Note: the PDK is modified. The flow below ran on IHP SG13G2 with a modified .lib file, in which the cells' delays, pin capacitances and power were randomly rescaled. The results are therefore not those of the original IHP SG13G2. The other PDK files (.lef, .gds, wire RC) are unchanged.

File: src/rtl/mul_div_unit.sv
// rtl/mul_div_unit.sv - iterative MIPS mult/multu/div/divu unit holding architectural HI/LO
// Iterates on operand magnitudes one radix-2 step per cycle; signs are applied in FIN.
module mul_div_unit #(
   parameter int WIDTH = 32,
   parameter int CNT_W = 6
) (
   input  logic             clk,
   input  logic             rst,
   input  logic             start,
   input  logic [1:0]       mdOp,
   input  logic [WIDTH-1:0] inA,
   input  logic [WIDTH-1:0] inB,
   input  logic             hiWe,
   input  logic             loWe,
   input  logic [WIDTH-1:0] wrData,
   output logic             busy,
   output logic             done,
   output logic [WIDTH-1:0] hi,
   output logic [WIDTH-1:0] lo
);
   typedef enum logic [1:0] {IDLE, RUN, FIN} state_t;

   state_t             state;
   logic [CNT_W-1:0]   count;
   logic               is_div, neg_q, neg_r, div_zero;
   logic [WIDTH-1:0]   mag_b, acc, qr;

   logic               sign_a, sign_b;
   logic [WIDTH-1:0]   abs_a, abs_b;
   logic [WIDTH:0]     mul_sum, div_sh;
   logic               div_ok;
   logic [WIDTH-1:0]   div_diff;
   logic [2*WIDTH-1:0] prod_fix;
   logic [WIDTH-1:0]   quot_fix, rem_fix;

   // acc/qr act as {upper, lower} product halves for multiply and as {remainder, quotient} for divide
   always_comb begin
      sign_a   = ~mdOp[0] & inA[WIDTH-1];
      sign_b   = ~mdOp[0] & inB[WIDTH-1];
      abs_a    = sign_a ? -inA : inA;
      abs_b    = sign_b ? -inB : inB;
      mul_sum  = {1'b0, acc} + (qr[0] ? {1'b0, mag_b} : '0);
      div_sh   = {acc, qr[WIDTH-1]};
      div_ok   = div_sh >= {1'b0, mag_b};
      div_diff = div_sh[WIDTH-1:0] - mag_b;
      prod_fix = neg_q ? -{acc, qr} : {acc, qr};
      quot_fix = neg_q ? -qr : qr;
      rem_fix  = neg_r ? -acc : acc;
   end

   always_ff @(posedge clk) begin
      if (rst) begin
         state    <= IDLE;
         busy     <= 1'b0;
         done     <= 1'b0;
         hi       <= '0;
         lo       <= '0;
         count    <= '0;
         is_div   <= 1'b0;
         neg_q    <= 1'b0;
         neg_r    <= 1'b0;
         div_zero <= 1'b0;
         mag_b    <= '0;
         acc      <= '0;
         qr       <= '0;
      end else begin
         done <= 1'b0;
         case (state)
            IDLE: begin
               if (start) begin
                  is_div   <= mdOp[1];
                  neg_q    <= sign_a ^ sign_b;
                  neg_r    <= sign_a;
                  div_zero <= mdOp[1] && (inB == '0);
                  mag_b    <= abs_b;
                  acc      <= '0;
                  qr       <= abs_a;
                  count    <= '0;
                  busy     <= 1'b1;
                  state    <= RUN;
               end else begin
                  if (hiWe) hi <= wrData;
                  if (loWe) lo <= wrData;
               end
            end
            RUN: begin
               if (is_div) begin
                  acc <= div_ok ? div_diff : div_sh[WIDTH-1:0];
                  qr  <= {qr[WIDTH-2:0], div_ok};
               end else begin
                  acc <= mul_sum[WIDTH:1];
                  qr  <= {mul_sum[0], qr[WIDTH-1:1]};
               end
               count <= count + 1'b1;
               if (count == CNT_W'(WIDTH - 1)) state <= FIN;
            end
            FIN: begin
               // a zero divisor leaves |inA| in acc, so the remainder path restores inA
               if (is_div) begin
                  hi <= rem_fix;
                  lo <= div_zero ? '1 : quot_fix;
               end else begin
                  {hi, lo} <= prod_fix;
               end
               busy  <= 1'b0;
               done  <= 1'b1;
               state <= IDLE;
            end
            default: state <= IDLE;
         endcase
      end
   end
endmodule

File: config.mk
export PLATFORM = ihp-sg13g2
export DESIGN_NAME = mul_div_unit
export DESIGN_NICKNAME = d
export VERILOG_FILES = /design/src/rtl/mul_div_unit.sv
export SDC_FILE = /design/constraint.sdc
export NUM_CORES = 1
export LEC_CHECK = 0
export ABC_AREA = 1
export BUFFER_PORTS_ARGS = -buffer_cell sg13g2_buf_4
export CAP_MARGIN = 40
export CORE_UTILIZATION = 35
export DETAILED_ROUTE_END_ITERATION = 12
export LIB_FILES = /design/modified/sg13g2_stdcell_typ_1p20V_25C.lib
export PLACE_DENSITY = 0.58
export SYNTH_ARGS = -nofsm -noshare
export SYNTH_HDL_FRONTEND = slang
export SYNTH_SLANG_ARGS = --single-unit
export TNS_END_PERCENT = 50
File: constraint.sdc
create_clock -name clk -period 10.8 [get_ports clk]
set_input_delay 1.08 -clock clk [delete_from_list [all_inputs] [get_ports clk]]
set_output_delay 1.08 -clock clk [all_outputs]
set_load 0.02 [all_outputs]
File: ihp-sg13g2_excerpts/config.mk
# Some lines of ihp-sg13g2/config.mk
# The design's config.mk overrides what is set with ?=.
export DONT_USE_CELLS += \
sg13g2_lgcp_1 \
sg13g2_sighold \
sg13g2_slgcp_1 \
sg13g2_dfrbp_2
export CORE_MARGIN ?= 17.5
export PLACE_DENSITY ?= 0.65
export MIN_ROUTING_LAYER    ?= Metal2
export MAX_ROUTING_LAYER    ?= Metal5
File: ihp-sg13g2_excerpts/tech.lef
# Some lines of ihp-sg13g2/lef/sg13g2_tech.lef
LAYER Metal1
  TYPE ROUTING ;
  DIRECTION HORIZONTAL ;
  PITCH 0.42 ;
  WIDTH 0.16 ;
END Metal1
LAYER Metal2
  TYPE ROUTING ;
  DIRECTION VERTICAL ;
  PITCH 0.48 ;
  WIDTH 0.20 ;
END Metal2
LAYER Metal3
  TYPE ROUTING ;
  DIRECTION HORIZONTAL ;
  PITCH 0.42 ;
  WIDTH 0.20 ;
END Metal3
LAYER Metal4
  TYPE ROUTING ;
  DIRECTION VERTICAL ;
  PITCH 0.48 ;
  WIDTH 0.20 ;
END Metal4
LAYER Metal5
  TYPE ROUTING ;
  DIRECTION HORIZONTAL ;
  PITCH 0.42 ;
  WIDTH 0.20 ;
END Metal5
# Some lines of ihp-sg13g2/lef/sg13g2_stdcell.lef
SITE CoreSite
  CLASS CORE ;
  SIZE 0.48 BY 3.78 ;
END CoreSite
File: ihp-sg13g2_excerpts/setRC.tcl
# Some lines of ihp-sg13g2/setRC.tcl
# kohm/um and pF/um, for estimates until the routed wires are extracted.
set_layer_rc -layer Metal2 -resistance 2.53519E-03 -capacitance 1.69121E-04
set_layer_rc -layer Metal3 -resistance 1.54329E-03 -capacitance 1.82832E-04
set_layer_rc -layer Metal4 -resistance 6.31424E-04 -capacitance 1.66454E-04
set_layer_rc -layer Metal5 -resistance 6.84051E-04 -capacitance 8.57431E-05
set_wire_rc -signal -resistance 2.07259E-03 -capacitance 1.73072E-04
set_wire_rc -clock -resistance 2.48603E-03 -capacitance 1.44812E-04
File: ihp-sg13g2_excerpts/modified/cells.lib
/* modified .lib (not the original values) */
/* An excerpt, not the whole library; the values are the modified ones that the flow read. Cells:
   for some kinds of gate, the type with the most instances after synthesis (run 1). Some cells of
   the worst setup path after layout (run 1) are included. Some of that path's arcs have their delay
   table, with only the index points near the path's slews and loads. Further tables are examples,
   with their first few index points only. Everything else is left out. */
/* /design/modified/sg13g2_stdcell_typ_1p20V_25C.lib (modified) */
library (sg13g2_stdcell_typ_1p20V_25C) {
  delay_model : table_lookup;
  capacitive_load_unit (1,pf);
  leakage_power_unit : "1pW";
  time_unit : "1ns";
  voltage_unit : "1V";
  nom_voltage : 1.2;
  power_lut_template (POWER_7x7ds1) {
    variable_1 : input_transition_time;
    variable_2 : total_output_net_capacitance;
  }
  lu_table_template (TIMING_DELAY_7x7ds1) {
    variable_1 : input_net_transition;
    variable_2 : total_output_net_capacitance;
  }
  power_lut_template (passive_POWER_7x1ds1) {
    variable_1 : input_transition_time;
  }
  cell (sg13g2_a21oi_1) {
    area : 9.072;
    cell_leakage_power : 125.925;
    pin (Y) {
      direction : "output";
      function : "!((A1*A2)+B1)";
      timing () {
        related_pin : "A1";
        timing_sense : negative_unate;
        timing_type : combinational;
        cell_rise (TIMING_DELAY_7x7ds1) {
          index_1 ("0.0186, 0.0966, 0.174");
          index_2 ("0.001, 0.0234");
          values ( \
            "0.0675507, 0.257332", \
            "0.104613, 0.304073", \
            "0.124901, 0.343371" \
          );
        }
      }
      internal_power () {
        related_pin : "B1";
        rise_power (POWER_7x7ds1) {
          index_1 ("0.0186, 0.0966");
          index_2 ("0.001, 0.0234");
          values ( \
            "0.00194021, 0.00232732", \
            "0.00188878, 0.00211201" \
          );
        }
      }
    }
    pin (A1) {
      direction : "input";
      capacitance : 0.00283308;
    }
    pin (A2) {
      direction : "input";
      capacitance : 0.00286652;
    }
    pin (B1) {
      direction : "input";
      capacitance : 0.00270559;
    }
  }
  cell (sg13g2_and3_1) {
    area : 12.7008;
    cell_leakage_power : 98.2635;
    pin (X) {
      direction : "output";
      function : "(A*B*C)";
      timing () {
        related_pin : "A";
        timing_sense : positive_unate;
        timing_type : combinational;
        cell_rise (TIMING_DELAY_7x7ds1) {
          index_1 ("0.0186, 0.0966, 0.174");
          index_2 ("0.001, 0.0234, 0.039");
          values ( \
            "0.132154, 0.243297, 0.307922", \
            "0.178899, 0.290792, 0.355841", \
            "0.212928, 0.327078, 0.392159" \
          );
        }
      }
    }
    pin (A) {
      direction : "input";
      capacitance : 0.00235822;
    }
    pin (B) {
      direction : "input";
      capacitance : 0.0023384;
    }
    pin (C) {
      direction : "input";
      capacitance : 0.00234591;
    }
  }
  cell (sg13g2_buf_1) {
    area : 7.2576;
    cell_leakage_power : 73.9124;
    pin (X) {
      direction : "output";
      function : "A";
      timing () {
        related_pin : "A";
        timing_sense : positive_unate;
        timing_type : combinational;
        cell_fall (TIMING_DELAY_7x7ds1) {
          index_1 ("0.0186, 0.0966, 0.174");
          index_2 ("0.0234, 0.039, 0.0648");
          values ( \
            "0.199598, 0.264132, 0.370311", \
            "0.262952, 0.327607, 0.433871", \
            "0.302408, 0.367266, 0.473813" \
          );
        }
      }
    }
    pin (A) {
      direction : "input";
      capacitance : 0.00294241;
    }
  }
  cell (sg13g2_dfrbpq_1) {
    area : 48.9888;
    cell_leakage_power : 403.308;
    pin (Q) {
      direction : "output";
      function : "IQ";
      timing () {
        related_pin : "CLK";
        timing_sense : non_unate;
        timing_type : rising_edge;
        cell_fall (TIMING_DELAY_7x7ds1) {
          index_1 ("0.0186, 0.0966");
          index_2 ("0.0234, 0.039");
          values ( \
            "0.261398, 0.304664", \
            "0.308566, 0.352004" \
          );
        }
      }
    }
    pin (CLK) {
      direction : "input";
      capacitance : 0.00299125;
      internal_power () {
        rise_power (passive_POWER_7x1ds1) {
          index_1 ("0.0186, 0.0966");
          values ( \
            "0.00972118, 0.00938124" \
          );
        }
      }
    }
    pin (D) {
      direction : "input";
      capacitance : 0.00153319;
    }
    pin (RESET_B) {
      direction : "input";
      capacitance : 0.00549359;
    }
    ff (IQ,IQN) {
      clear : "RESET_B'";
      clocked_on : "CLK";
      next_state : "D";
    }
  }
  cell (sg13g2_inv_1) {
    area : 5.4432;
    cell_leakage_power : 63.6332;
    pin (Y) {
      direction : "output";
      function : "!(A)";
      timing () {
        related_pin : "A";
        timing_sense : negative_unate;
        timing_type : combinational;
        cell_rise (TIMING_DELAY_7x7ds1) {
          index_1 ("0.0186, 0.0966, 0.174");
          index_2 ("0.001, 0.0234, 0.039");
          values ( \
            "0.0322866, 0.133288, 0.201175", \
            "0.0625384, 0.199985, 0.270577", \
            "0.0776511, 0.252817, 0.331642" \
          );
        }
      }
    }
    pin (A) {
      direction : "input";
      capacitance : 0.00321154;
    }
  }
  cell (sg13g2_nand2_1) {
    area : 7.2576;
    cell_leakage_power : 45.4975;
    pin (Y) {
      direction : "output";
      function : "!(A*B)";
    }
    pin (A) {
      direction : "input";
      capacitance : 0.0032611;
    }
    pin (B) {
      direction : "input";
      capacitance : 0.00336528;
    }
  }
  cell (sg13g2_nand2_2) {
    area : 10.8864;
    pin (Y) {
      direction : "output";
      function : "!(A*B)";
      timing () {
        related_pin : "A";
        timing_sense : negative_unate;
        timing_type : combinational;
        cell_fall (TIMING_DELAY_7x7ds1) {
          index_1 ("0.0186, 0.0966, 0.174");
          index_2 ("0.001, 0.0468");
          values ( \
            "0.0471903, 0.218428", \
            "0.0827291, 0.288805", \
            "0.102781, 0.349933" \
          );
        }
      }
    }
    pin (A) {
      direction : "input";
      capacitance : 0.00631853;
    }
    pin (B) {
      direction : "input";
      capacitance : 0.00645584;
    }
  }
  cell (sg13g2_nand3_1) {
    area : 9.072;
    pin (Y) {
      direction : "output";
      function : "!(A*B*C)";
      timing () {
        related_pin : "A";
        timing_sense : negative_unate;
        timing_type : combinational;
        cell_fall (TIMING_DELAY_7x7ds1) {
          index_1 ("0.174, 0.3294, 0.6408");
          index_2 ("0.001, 0.0234");
          values ( \
            "0.145576, 0.428959", \
            "0.183848, 0.529052", \
            "0.239442, 0.682871" \
          );
        }
      }
    }
    pin (A) {
      direction : "input";
      capacitance : 0.00325414;
    }
    pin (B) {
      direction : "input";
      capacitance : 0.00340072;
    }
    pin (C) {
      direction : "input";
      capacitance : 0.00336646;
    }
  }
  cell (sg13g2_nor2_1) {
    area : 7.2576;
    cell_leakage_power : 75.4604;
    pin (Y) {
      direction : "output";
      function : "!(A+B)";
      internal_power () {
        related_pin : "B";
        rise_power (POWER_7x7ds1) {
          index_1 ("0.0186, 0.0966");
          index_2 ("0.001, 0.0234, 0.039");
          values ( \
            "0.00206115, 0.00244667, 0.00244898", \
            "0.00198418, 0.00221294, 0.00224572" \
          );
        }
      }
    }
    pin (A) {
      direction : "input";
      capacitance : 0.00370963;
    }
    pin (B) {
      direction : "input";
      capacitance : 0.00356125;
    }
  }
  cell (sg13g2_nor2_2) {
    area : 10.8864;
    pin (Y) {
      direction : "output";
      function : "!(A+B)";
      timing () {
        related_pin : "B";
        timing_sense : negative_unate;
        timing_type : combinational;
        cell_rise (TIMING_DELAY_7x7ds1) {
          index_1 ("0.0186, 0.0966, 0.174, 0.3294");
          index_2 ("0.001, 0.0234");
          values ( \
            "0.0313715, 0.10031", \
            "0.0521007, 0.134574", \
            "0.0627675, 0.163229", \
            "0.0775603, 0.207047" \
          );
        }
      }
    }
    pin (A) {
      direction : "input";
      capacitance : 0.00708005;
    }
    pin (B) {
      direction : "input";
      capacitance : 0.00683727;
    }
  }
  cell (sg13g2_o21ai_1) {
    area : 9.072;
    cell_leakage_power : 113.976;
    pin (Y) {
      direction : "output";
      function : "!((A1+A2)*B1)";
      timing () {
        related_pin : "A1";
        timing_sense : negative_unate;
        timing_type : combinational;
        cell_rise (TIMING_DELAY_7x7ds1) {
          index_1 ("0.0186, 0.0966, 0.174");
          index_2 ("0.001, 0.0234");
          values ( \
            "0.102936, 0.344386", \
            "0.146836, 0.394289", \
            "0.175381, 0.436998" \
          );
        }
      }
    }
    pin (A1) {
      direction : "input";
      capacitance : 0.00350641;
    }
    pin (A2) {
      direction : "input";
      capacitance : 0.00347422;
    }
    pin (B1) {
      direction : "input";
      capacitance : 0.00333802;
    }
  }
  cell (sg13g2_or2_1) {
    area : 9.072;
    cell_leakage_power : 76.9797;
    pin (X) {
      direction : "output";
      function : "(A+B)";
      timing () {
        related_pin : "A";
        timing_sense : positive_unate;
        timing_type : combinational;
        cell_rise (TIMING_DELAY_7x7ds1) {
          index_1 ("0.0186, 0.0966, 0.174");
          index_2 ("0.001, 0.0234");
          values ( \
            "0.081168, 0.176171", \
            "0.134684, 0.23044", \
            "0.169196, 0.266204" \
          );
        }
      }
    }
    pin (A) {
      direction : "input";
      capacitance : 0.00320937;
    }
    pin (B) {
      direction : "input";
      capacitance : 0.00298626;
    }
  }
  cell (sg13g2_tiehi) {
    area : 7.2576;
    cell_leakage_power : 52.8402;
    pin (L_HI) {
      direction : "output";
      function : "1";
    }
  }
  cell (sg13g2_xnor2_1) {
    area : 14.5152;
    cell_leakage_power : 128.546;
    pin (Y) {
      direction : "output";
      function : "!(A^B)";
      timing () {
        related_pin : "A";
        timing_sense : non_unate;
        timing_type : combinational;
        cell_rise (TIMING_DELAY_7x7ds1) {
          index_1 ("0.0186, 0.0966, 0.174");
          index_2 ("0.001, 0.0234, 0.039");
          values ( \
            "0.0968251, 0.331819, 0.491898", \
            "0.145849, 0.389078, 0.549805", \
            "0.176304, 0.438533, 0.600649" \
          );
        }
      }
    }
    pin (A) {
      direction : "input";
      capacitance : 0.00505961;
    }
    pin (B) {
      direction : "input";
      capacitance : 0.00457948;
    }
  }
}
The following results are with the modified .lib, not the original.
The excerpt's cells in the synthesized netlist (run 1)
Instances and area: nor2_1 (number 643, area 4666.6 µm²); a21oi_1 (number 276, area 2503.9 µm²); inv_1 (number 254, area 1382.6 µm²); dfrbpq_1 (number 174, area 8524.1 µm²); buf_1 (number 136, area 987.0 µm²); nand2_1 (number 105, area 762.0 µm²); xnor2_1 (number 55, area 798.3 µm²); o21ai_1 (number 50, area 453.6 µm²); nor2_2 (number 20, area 217.7 µm²); and3_1 (number 12, area 152.4 µm²); nand2_2 (number 12, area 130.6 µm²); nand3_1 (number 5, area 45.4 µm²); or2_1 (number 1, area 9.1 µm²); tiehi (number 1, area 7.3 µm²); other types (20) (number 661, area 6525.2 µm²); total (number 2405, area 27165.8 µm²).

Slew, load and delay along the final worst setup path (run 1)
Extracted parasitics: loads include the wires, and delays are computed at the effective capacitance, not at the whole load.

Kind: register to register. Launch clock arrival: 0.6729 ns.

Arc by arc: dfrbpq_1 (timing arc CLK->Q, edge in and out rise->fall, input wire delay 0.0000 ns, input slew 0.0453 ns, fanout 6, output load 0.0328 pF, arc delay 0.3035 ns); nor3_2 (timing arc B->Y, edge in and out fall->rise, input wire delay 0.0002 ns, input slew 0.1323 ns, fanout 4, output load 0.0225 pF, arc delay 0.1987 ns); nand3_1 (timing arc A->Y, edge in and out rise->fall, input wire delay 0.0003 ns, input slew 0.1783 ns, fanout 3, output load 0.0148 pF, arc delay 0.3224 ns); nor2_2 (timing arc B->Y, edge in and out fall->rise, input wire delay 0.0002 ns, input slew 0.2755 ns, fanout 2, output load 0.0114 pF, arc delay 0.1275 ns); nand2_2 (timing arc A->Y, edge in and out rise->fall, input wire delay 0.0001 ns, input slew 0.1043 ns, fanout 3, output load 0.0153 pF, arc delay 0.1503 ns); nor2_2 (timing arc B->Y, edge in and out fall->rise, input wire delay 0.0002 ns, input slew 0.1160 ns, fanout 3, output load 0.0158 pF, arc delay 0.1121 ns); nand2_2 (timing arc A->Y, edge in and out rise->fall, input wire delay 0.0001 ns, input slew 0.0950 ns, fanout 3, output load 0.0153 pF, arc delay 0.1462 ns); nor2_2 (timing arc B->Y, edge in and out fall->rise, input wire delay 0.0002 ns, input slew 0.1136 ns, fanout 3, output load 0.0157 pF, arc delay 0.1111 ns); nand2_2 (timing arc A->Y, edge in and out rise->fall, input wire delay 0.0001 ns, input slew 0.0943 ns, fanout 3, output load 0.0145 pF, arc delay 0.1422 ns); nor2_2 (timing arc B->Y, edge in and out fall->rise, input wire delay 0.0001 ns, input slew 0.1097 ns, fanout 3, output load 0.0175 pF, arc delay 0.1168 ns); nand2_2 (timing arc A->Y, edge in and out rise->fall, input wire delay 0.0002 ns, input slew 0.1008 ns, fanout 3, output load 0.0140 pF, arc delay 0.1428 ns); nor2_2 (timing arc B->Y, edge in and out fall->rise, input wire delay 0.0002 ns, input slew 0.1089 ns, fanout 3, output load 0.0179 pF, arc delay 0.1180 ns); (+12 left out); nand2_2 (timing arc A->Y, edge in and out rise->fall, input wire delay 0.0001 ns, input slew 0.1364 ns, fanout 1, output load 0.0078 pF, arc delay 0.1268 ns); nor2_2 (timing arc B->Y, edge in and out fall->rise, input wire delay 0.0000 ns, input slew 0.0915 ns, fanout 3, output load 0.0159 pF, arc delay 0.1051 ns); nand2_2 (timing arc A->Y, edge in and out rise->fall, input wire delay 0.0001 ns, input slew 0.0911 ns, fanout 4, output load 0.0201 pF, arc delay 0.1649 ns); nor3_2 (timing arc C->Y, edge in and out fall->rise, input wire delay 0.0001 ns, input slew 0.1349 ns, fanout 1, output load 0.0083 pF, arc delay 0.1128 ns); nor2_2 (timing arc B->Y, edge in and out rise->fall, input wire delay 0.0001 ns, input slew 0.1027 ns, fanout 7, output load 0.0390 pF, arc delay 0.1126 ns); buf_1 (timing arc A->X, edge in and out fall->fall, input wire delay 0.0010 ns, input slew 0.0837 ns, fanout 8, output load 0.0591 pF, arc delay 0.3989 ns); nor4_2 (timing arc D->Y, edge in and out fall->rise, input wire delay 0.0006 ns, input slew 0.3452 ns, fanout 4, output load 0.0359 pF, arc delay 0.3815 ns); nand2b_2 (timing arc B->Y, edge in and out rise->fall, input wire delay 0.0012 ns, input slew 0.3818 ns, fanout 6, output load 0.0336 pF, arc delay 0.3734 ns); nor3_1 (timing arc C->Y, edge in and out fall->rise, input wire delay 0.0005 ns, input slew 0.3082 ns, fanout 1, output load 0.0103 pF, arc delay 0.2230 ns); nor3_2 (timing arc B->Y, edge in and out rise->fall, input wire delay 0.0001 ns, input slew 0.1995 ns, fanout 1, output load 0.0125 pF, arc delay 0.0971 ns); nor2b_2 (timing arc A->Y, edge in and out fall->rise, input wire delay 0.0002 ns, input slew 0.0937 ns, fanout 1, output load 0.0118 pF, arc delay 0.0867 ns); nor3_2 (timing arc C->Y, edge in and out rise->fall, input wire delay 0.0002 ns, input slew 0.0760 ns, fanout 1, output load 0.0032 pF, arc delay 0.0416 ns).

Data arrival time: 6.4888 ns. Data required time: 11.3172 ns. Path slack: 4.8284 ns.

The following results are with the modified .lib, not the original.
==> results of run 1 <==
path summary, 6_finish.rpt:
kind,startpoint,end,slack (ns),cells after the start
max,qr[1],hi[22],4.83,35
min,count[0],count[0],0.39,2
max reg2reg,qr[1],hi[22],4.83,35
min reg2reg,count[0],count[0],0.39,2
layout make-up:
| cell class | instances | area, um2 | share of cell area |
|---|---|---|---|
| tie | 174 | 1260 | 0.0382 |
| clock inverter | 14 | 76.2 | 0.00231 |
| sequential | 174 | 8520 | 0.258 |
| multi-input combinational | 1799 | 15800 | 0.480 |
| clock buffer | 49 | 2220 | 0.0673 |
| timing repair buffer | 322 | 3560 | 0.108 |
| inverter | 275 | 1530 | 0.0465 |
cells by family (layout without fill, tap and decap cells):
group | Yosys count | after routing
buffers and inverters | 431 | 660
XOR/XNOR | 60 | 60
other | 1 | 174
flip-flops | 174 | 174
AO/OA/AOI/OAI | 402 | 402
AND/OR/NAND/NOR | 1337 | 1337
power by group:
| group | switching, mW | total [mW] | internal, mW |
|---|---|---|---|
| logic | 0.250 | 0.373 | 0.123 |
| registers | 0.0316 | 0.847 | 0.815 |
| clock network | 0.309 | 0.894 | 0.583 |
| total | 0.590 | 2.11 | 1.52 |
cells in the final DEF (no fill, tap or decap), drive strengths merged:
master  synthesis  final
nor2          663    663
inv           275    289
xor2            5      5
buf           156    371
dfrbpq        174    174
tiehi           1    174
and3           12     12
a21o            2      2
and2            4      4
xnor2          55     55
a21oi         282    282
nand3           5      5
a22oi          32     32
nand2         117    117
or2             1      1
nor4           12     12
a221oi         36     36
nor2b         175    175
nand2b          5      5
nand4           3      3
o21ai          50     50
nor3          340    340
state kept, by name, summed over array words and instances (netlist names):
register	count
acc	32
hi	32
lo	32
mag_b	32
qr	32
count	6
state	2
busy	1
div_zero	1
done	1
is_div	1
neg_q	1
neg_r	1
per-layer routing:
metal   track usage  vias up  part of all wire  wire (um)
Metal1            -     8528                 -          -
Metal2        0.233     7599              0.50      37400
Metal3        0.164      378              0.47      34800
Metal4      0.00388        6             0.033       2460
Metal5            0        -           0.00025         19
worst min-delay path, cell delays in order (launching register included):
cell	delay, ns
dfrbpq_1	0.23
nor2_1	0.07
nor3_1	0.05
through the flow:
stage | worst slack, ns | hold WS [ns] | util | instances | area [um2]
after CTS | 4.96 | 0.389 | 0.431 | 2807 | 33000
final | 4.83 | 0.388 | 0.431 | 2807 | 33000
after detailed placement | 4.84 | 0.373 | 0.401 | 2744 | 30700
after floorplan | 5.84 | 0.352 | - | 2578 | 28400
after global placement | 4.92 | 0.365 | 0.401 | 2744 | 30700
after global routing | 4.19 | 0.406 | 0.431 | 2807 | 33000
==> results.ini, run 1 <==
[status]
status=finished, violations left
violations=fanout limit

[worst_setup_path]
cpPeakStageDelay_ns=0.40
crit_arrival_ns=6.49
end_kind=flop
cpMaxStageDelayCell=buf_1
cp-start-kind=flop
crit_type=flop to flop
critical_path.max_fanout=8
path_buf_inv=1
critPathTopFamily=simple AND/OR/NAND/NOR gates
required_ns=11.32

[drt]
dr.pass1.iters=5
ant_nets=0
wl_per_cell_um=26.6
drc_errors=0
num_vias=16500
routed_via_density=5.88
drt_iter0_drc=1077
totalWireLength_um=74700

[grt]
grt_max_degree=17
antenna_found_initial=0
grt.total_usage=0.0986
grt_overflow=0
grt_pass1_wl_um=114000
grt_pass1_vias=16300

[yosys]
synth-compound-area-share=0.145
yosysMostFrequentCell=nor2_1
synth_top_area_share=0.314
synth_xor_area_frac=0.0321
ys_seq_area_frac=0.314
yosysUniqueCellTypes=34
yosys-top-cells-area=dfrbpq_1, nor2_1, nor3_1, a21oi_1, nor2b_1
syn_area_per_cell_um2=11.3
synthTopCellsByCount=nor2_1, nor3_1, a21oi_1, inv_1, dfrbpq_1
synth_comb_area_leader=simple AND/OR/NAND/NOR gates
synthMuxAreaShare=0
synth-simple-area-share=0.406
synth_flop_cell=dfrbpq_1
syn_inst=2405
ys_warn_count=1
synth_top_area_cell=dfrbpq_1
synth.ff_latch_count=174
netlist_area_mm2=0.0272

[timing]
tightestPinTransition_ns=0.945
setup_viol=0
rsz0062_at_grt=false
clock.fmax_mhz=167
fin_setup_tns_ns=0
max_slew_margin=0.623
period_share=0.553
drv_fanout=1
final_max_slew_viol_count=0
fin_crit_ns=5.97
hold_viol_final=0
fin_skew_ns=0.00901

[clocking]
clock_latency_ns=0.68
cts.htree.levels=5
cts_setup_buffers=0
root_buffer=buf_16
cts_tree=built
cts.clk_slew.worst_paths_ns=0.05
cts_buffer_depth=3
cts_buffers=49
cts_sinks=174
cts_resized=0
hold_buffers=0

[die]
n_tap_cell=0
core_area_mm2=0.0767
rows=73
ios=169
dieWidth_um=314
dieArea_mm2=0.0983
dieHeight_um=314
initial_core_util=0.354

[final_layout]
syn2layout_area_growth_pct=21.6
fillers=4976
finalNetCount=2898
antenna_cells=0
drive_gt1_frac=0.105

[min_path]
hold_path_class=flop to flop

[place]
post-dp-hpwl_um=62500
globalplace.congestion=0.485
io_buffers=168

[flow_run]
cap_violations=0

[power_and_ir_drop]
p_leak_nw=2570
power_per_cell_area_mw_per_mm2=64.0
power.total_mw=2.11
peakVddDrop_mv=2.06

No activity file was read; power rests on OpenSTA's default activity.
==> run 2, diff against run 1 <==
--- a/config.mk
+++ b/config.mk
@@ -5,7 +5,7 @@
 export SDC_FILE = /design/constraint.sdc
 export NUM_CORES = 1
 export LEC_CHECK = 0
-export ABC_AREA = 1
+export ABC_AREA = 0
 export BUFFER_PORTS_ARGS = -buffer_cell sg13g2_buf_4
 export CAP_MARGIN = 40
 export CORE_UTILIZATION = 35
==> constraint.sdc (replaced) <==
create_clock -name clk -period 5.8 [get_ports clk]
set_input_delay 0.58 -clock clk [delete_from_list [all_inputs] [get_ports clk]]
set_output_delay 0.58 -clock clk [all_outputs]
set_load 0.02 [all_outputs]
The following results are with the modified .lib, not the original.
==> run 2 against run 1 <==
The run still ends with fanout limit unresolved; worst hold slack got worse by 0.20 ns; worst setup slack got worse by 4.1 ns; synthesized area increased by 5.4%; power up 81%; first-iteration DRC count down 6.3%; die area up 4.8%; core utilization decreased by 0.75 points; via count up 1.5%; critical path type unchanged; highest routed layer unchanged.
==> results.ini, run 2 <==
[status]
status=finished, violations left
violations=fanout limit

[final_layout]
antenna_cells=0
finalNetCount=2804
syn2layout_area_growth_pct=19.6
layout_commonest_cell=nor2_1
fillers=5134
seq_area_mm2=0.00852
multiInputGateArea_mm2=0.0175
final_cell_mix=nor2_1, nand2_1, a21oi_1
fin_util=0.423
drive_gt1_frac=0.0851

[worst_setup_path]
cp-start-kind=flop
r2r_slack_ns=0.68
worstReg2RegEnd=acc[28]
crit_arrival_ns=5.64
critical_path.max_fanout=7
end_kind=flop
crit_type=flop to flop
required_ns=6.32
reg2reg_from=qr[0]
rr_worst_depth=16

[yosys]
synth_top_area_cell=dfrbpq_1
yosysMostFrequentCell=nor2_1
ys_warn_count=1
yosys-top-cells-area=dfrbpq_1, xnor2_1, nor2_1, a21oi_1, o21ai_1
synth_flop_cell=dfrbpq_1
synthTopCellsByCount=nor2_1, nand2_1, a21oi_1, o21ai_1
synth.ff_latch_count=174
syn_area_per_cell_um2=12.3
yosysUniqueCellTypes=35
synth_top_area_share=0.298
ys_seq_area_frac=0.298
syn_inst=2330
netlist_area_mm2=0.0286

[grt]
grt_pass1_vias=16600
grt.busiest_layer=Metal2
grt_use_metal3=0.166
grt_max_degree=17
grt_pass1_wl_um=119000
grtUsagemetal2=0.235
grt.total_usage=0.0996
use_metal4=0.00293
grt_overflow=0
antenna_found_initial=0

[drt]
totalWireLength_um=79100
wl_per_cell_um=29.2
drc_errors=0
ant_nets=0
dr.pass1.iters=4
num_vias=16800
drt_iter0_drc=1009
routed_via_density=6.18

[clocking]
cts_buffer_depth=3
cts_sinks=174
cts_setup_buffers=0
hold_buffers=0
root_buffer=buf_16
cts.htree.levels=5
clock_latency_ns=0.71
cts.clk_slew.worst_paths_ns=0.04
cts_resized=0
cts_tree=built
cts_buffers=49

[power_and_ir_drop]
intPower_mw=2.80
netSwitchingPower_mw=1.02
peakVddDrop_mv=13.3
swShare=0.267
p_leak_nw=2740
p_seq_frac=0.408
power_per_cell_area_mw_per_mm2=112
p_clk_frac=0.433
pwr-share-comb=0.159
power.total_mw=3.82

[place]
post-dp-hpwl_um=65800
io_buffers=168
globalplace.congestion=0.521

[timing]
final_max_slew_viol_count=0
max_slew_margin=0.667
fin_skew_ns=0.0454
fin_crit_ns=5.12
rsz0062_at_grt=false
fin_setup_tns_ns=0
clock.fmax_mhz=195
period_share=0.883
drv_fanout=1
hold_viol_final=0
setup_viol=0
tightestPinTransition_ns=0.834

[die]
n_tap_cell=0
dieWidth_um=321
ios=169
dieArea_mm2=0.103
core_area_mm2=0.0810
initial_core_util=0.354
dieHeight_um=321
rows=75

[flow_run]
cap_violations=0

[min_path]
hold_path_class=input pin to flop
hp-start=rst
holdPathEnd=neg_q
whs_path_depth=2

## run 2: worst max-delay path by stage
stage          startpoint  depth (start not counted)       to
2_1_floorplan       qr[0]                         20   hi[31]
3_3_place_gp        qr[0]                         15   hi[26]
3_5_place_dp        qr[0]                         15   hi[26]
4_1_cts             qr[0]                         15   hi[26]
5_1_grt             qr[0]                         15  acc[29]
6_report            qr[0]                         16  acc[28]
## run 2: cell type report
class | instances | share of cell area
clock buffer | 49 | 0.0649
clock inverter | 14 | 0.00222
inverter | 110 | 0.0175
multi-input combinational | 1800 | 0.510
sequential | 174 | 0.249
tie | 174 | 0.0369
timing repair buffer | 392 | 0.119
## run 2: worst max-delay path, stage by stage, from the launching register on
cell	delay, ns
dfrbpq_1	0.39
buf_2	0.34
buf_1	0.33
nand2_1	0.22
xnor2_1	0.31
a21oi_1	0.18
a221oi_1	0.35
a221oi_1	0.44
nor3_1	0.38
nor2_1	0.22
a22oi_1	0.18
a221oi_1	0.25
a221oi_1	0.48
o21ai_1	0.33
xnor2_1	0.27
a22oi_1	0.18
o21ai_1	0.10
## run 2: per-stage QoR
stage               cells  cell area [um2]  hold WS (ns)  setup WS (ns)
floorplan            2503            29900         0.355           1.49
global placement     2647            31900         0.367          0.563
detailed placement   2647            31900         0.381          0.390
CTS                  2710            34200         0.136          0.338
global route         2713            34300        0.0229         0.0132
finish               2713            34300         0.184          0.680
## run 2: logic make-up after synthesis
family | count (synthesis) | share of synthesized area
other | 1 | 0.000254
buffers and inverters | 355 | 0.0915
AND/OR/NAND/NOR | 964 | 0.280
XOR/XNOR | 234 | 0.119
flip-flops | 174 | 0.298
AO/OA/AOI/OAI | 584 | 0.201
multiplexers | 18 | 0.0114
## run 2: power by group through the flow
stage          Clock, mW  Combinational (mW)  Sequential [mW]
2_1_floorplan          0               0.422             1.55
3_3_place_gp           0               0.592             1.58
3_5_place_dp           0               0.597             1.58
4_1_cts             1.66               0.600             1.56
5_1_grt             1.73               0.671             1.57
6_report            1.66               0.607             1.56
## run 2: metal layers
layer	vias up	wire length, um
Metal2	7762	39400
Metal5	-	39
Metal4	5	3290
Metal3	479	36400
Metal1	8509	-
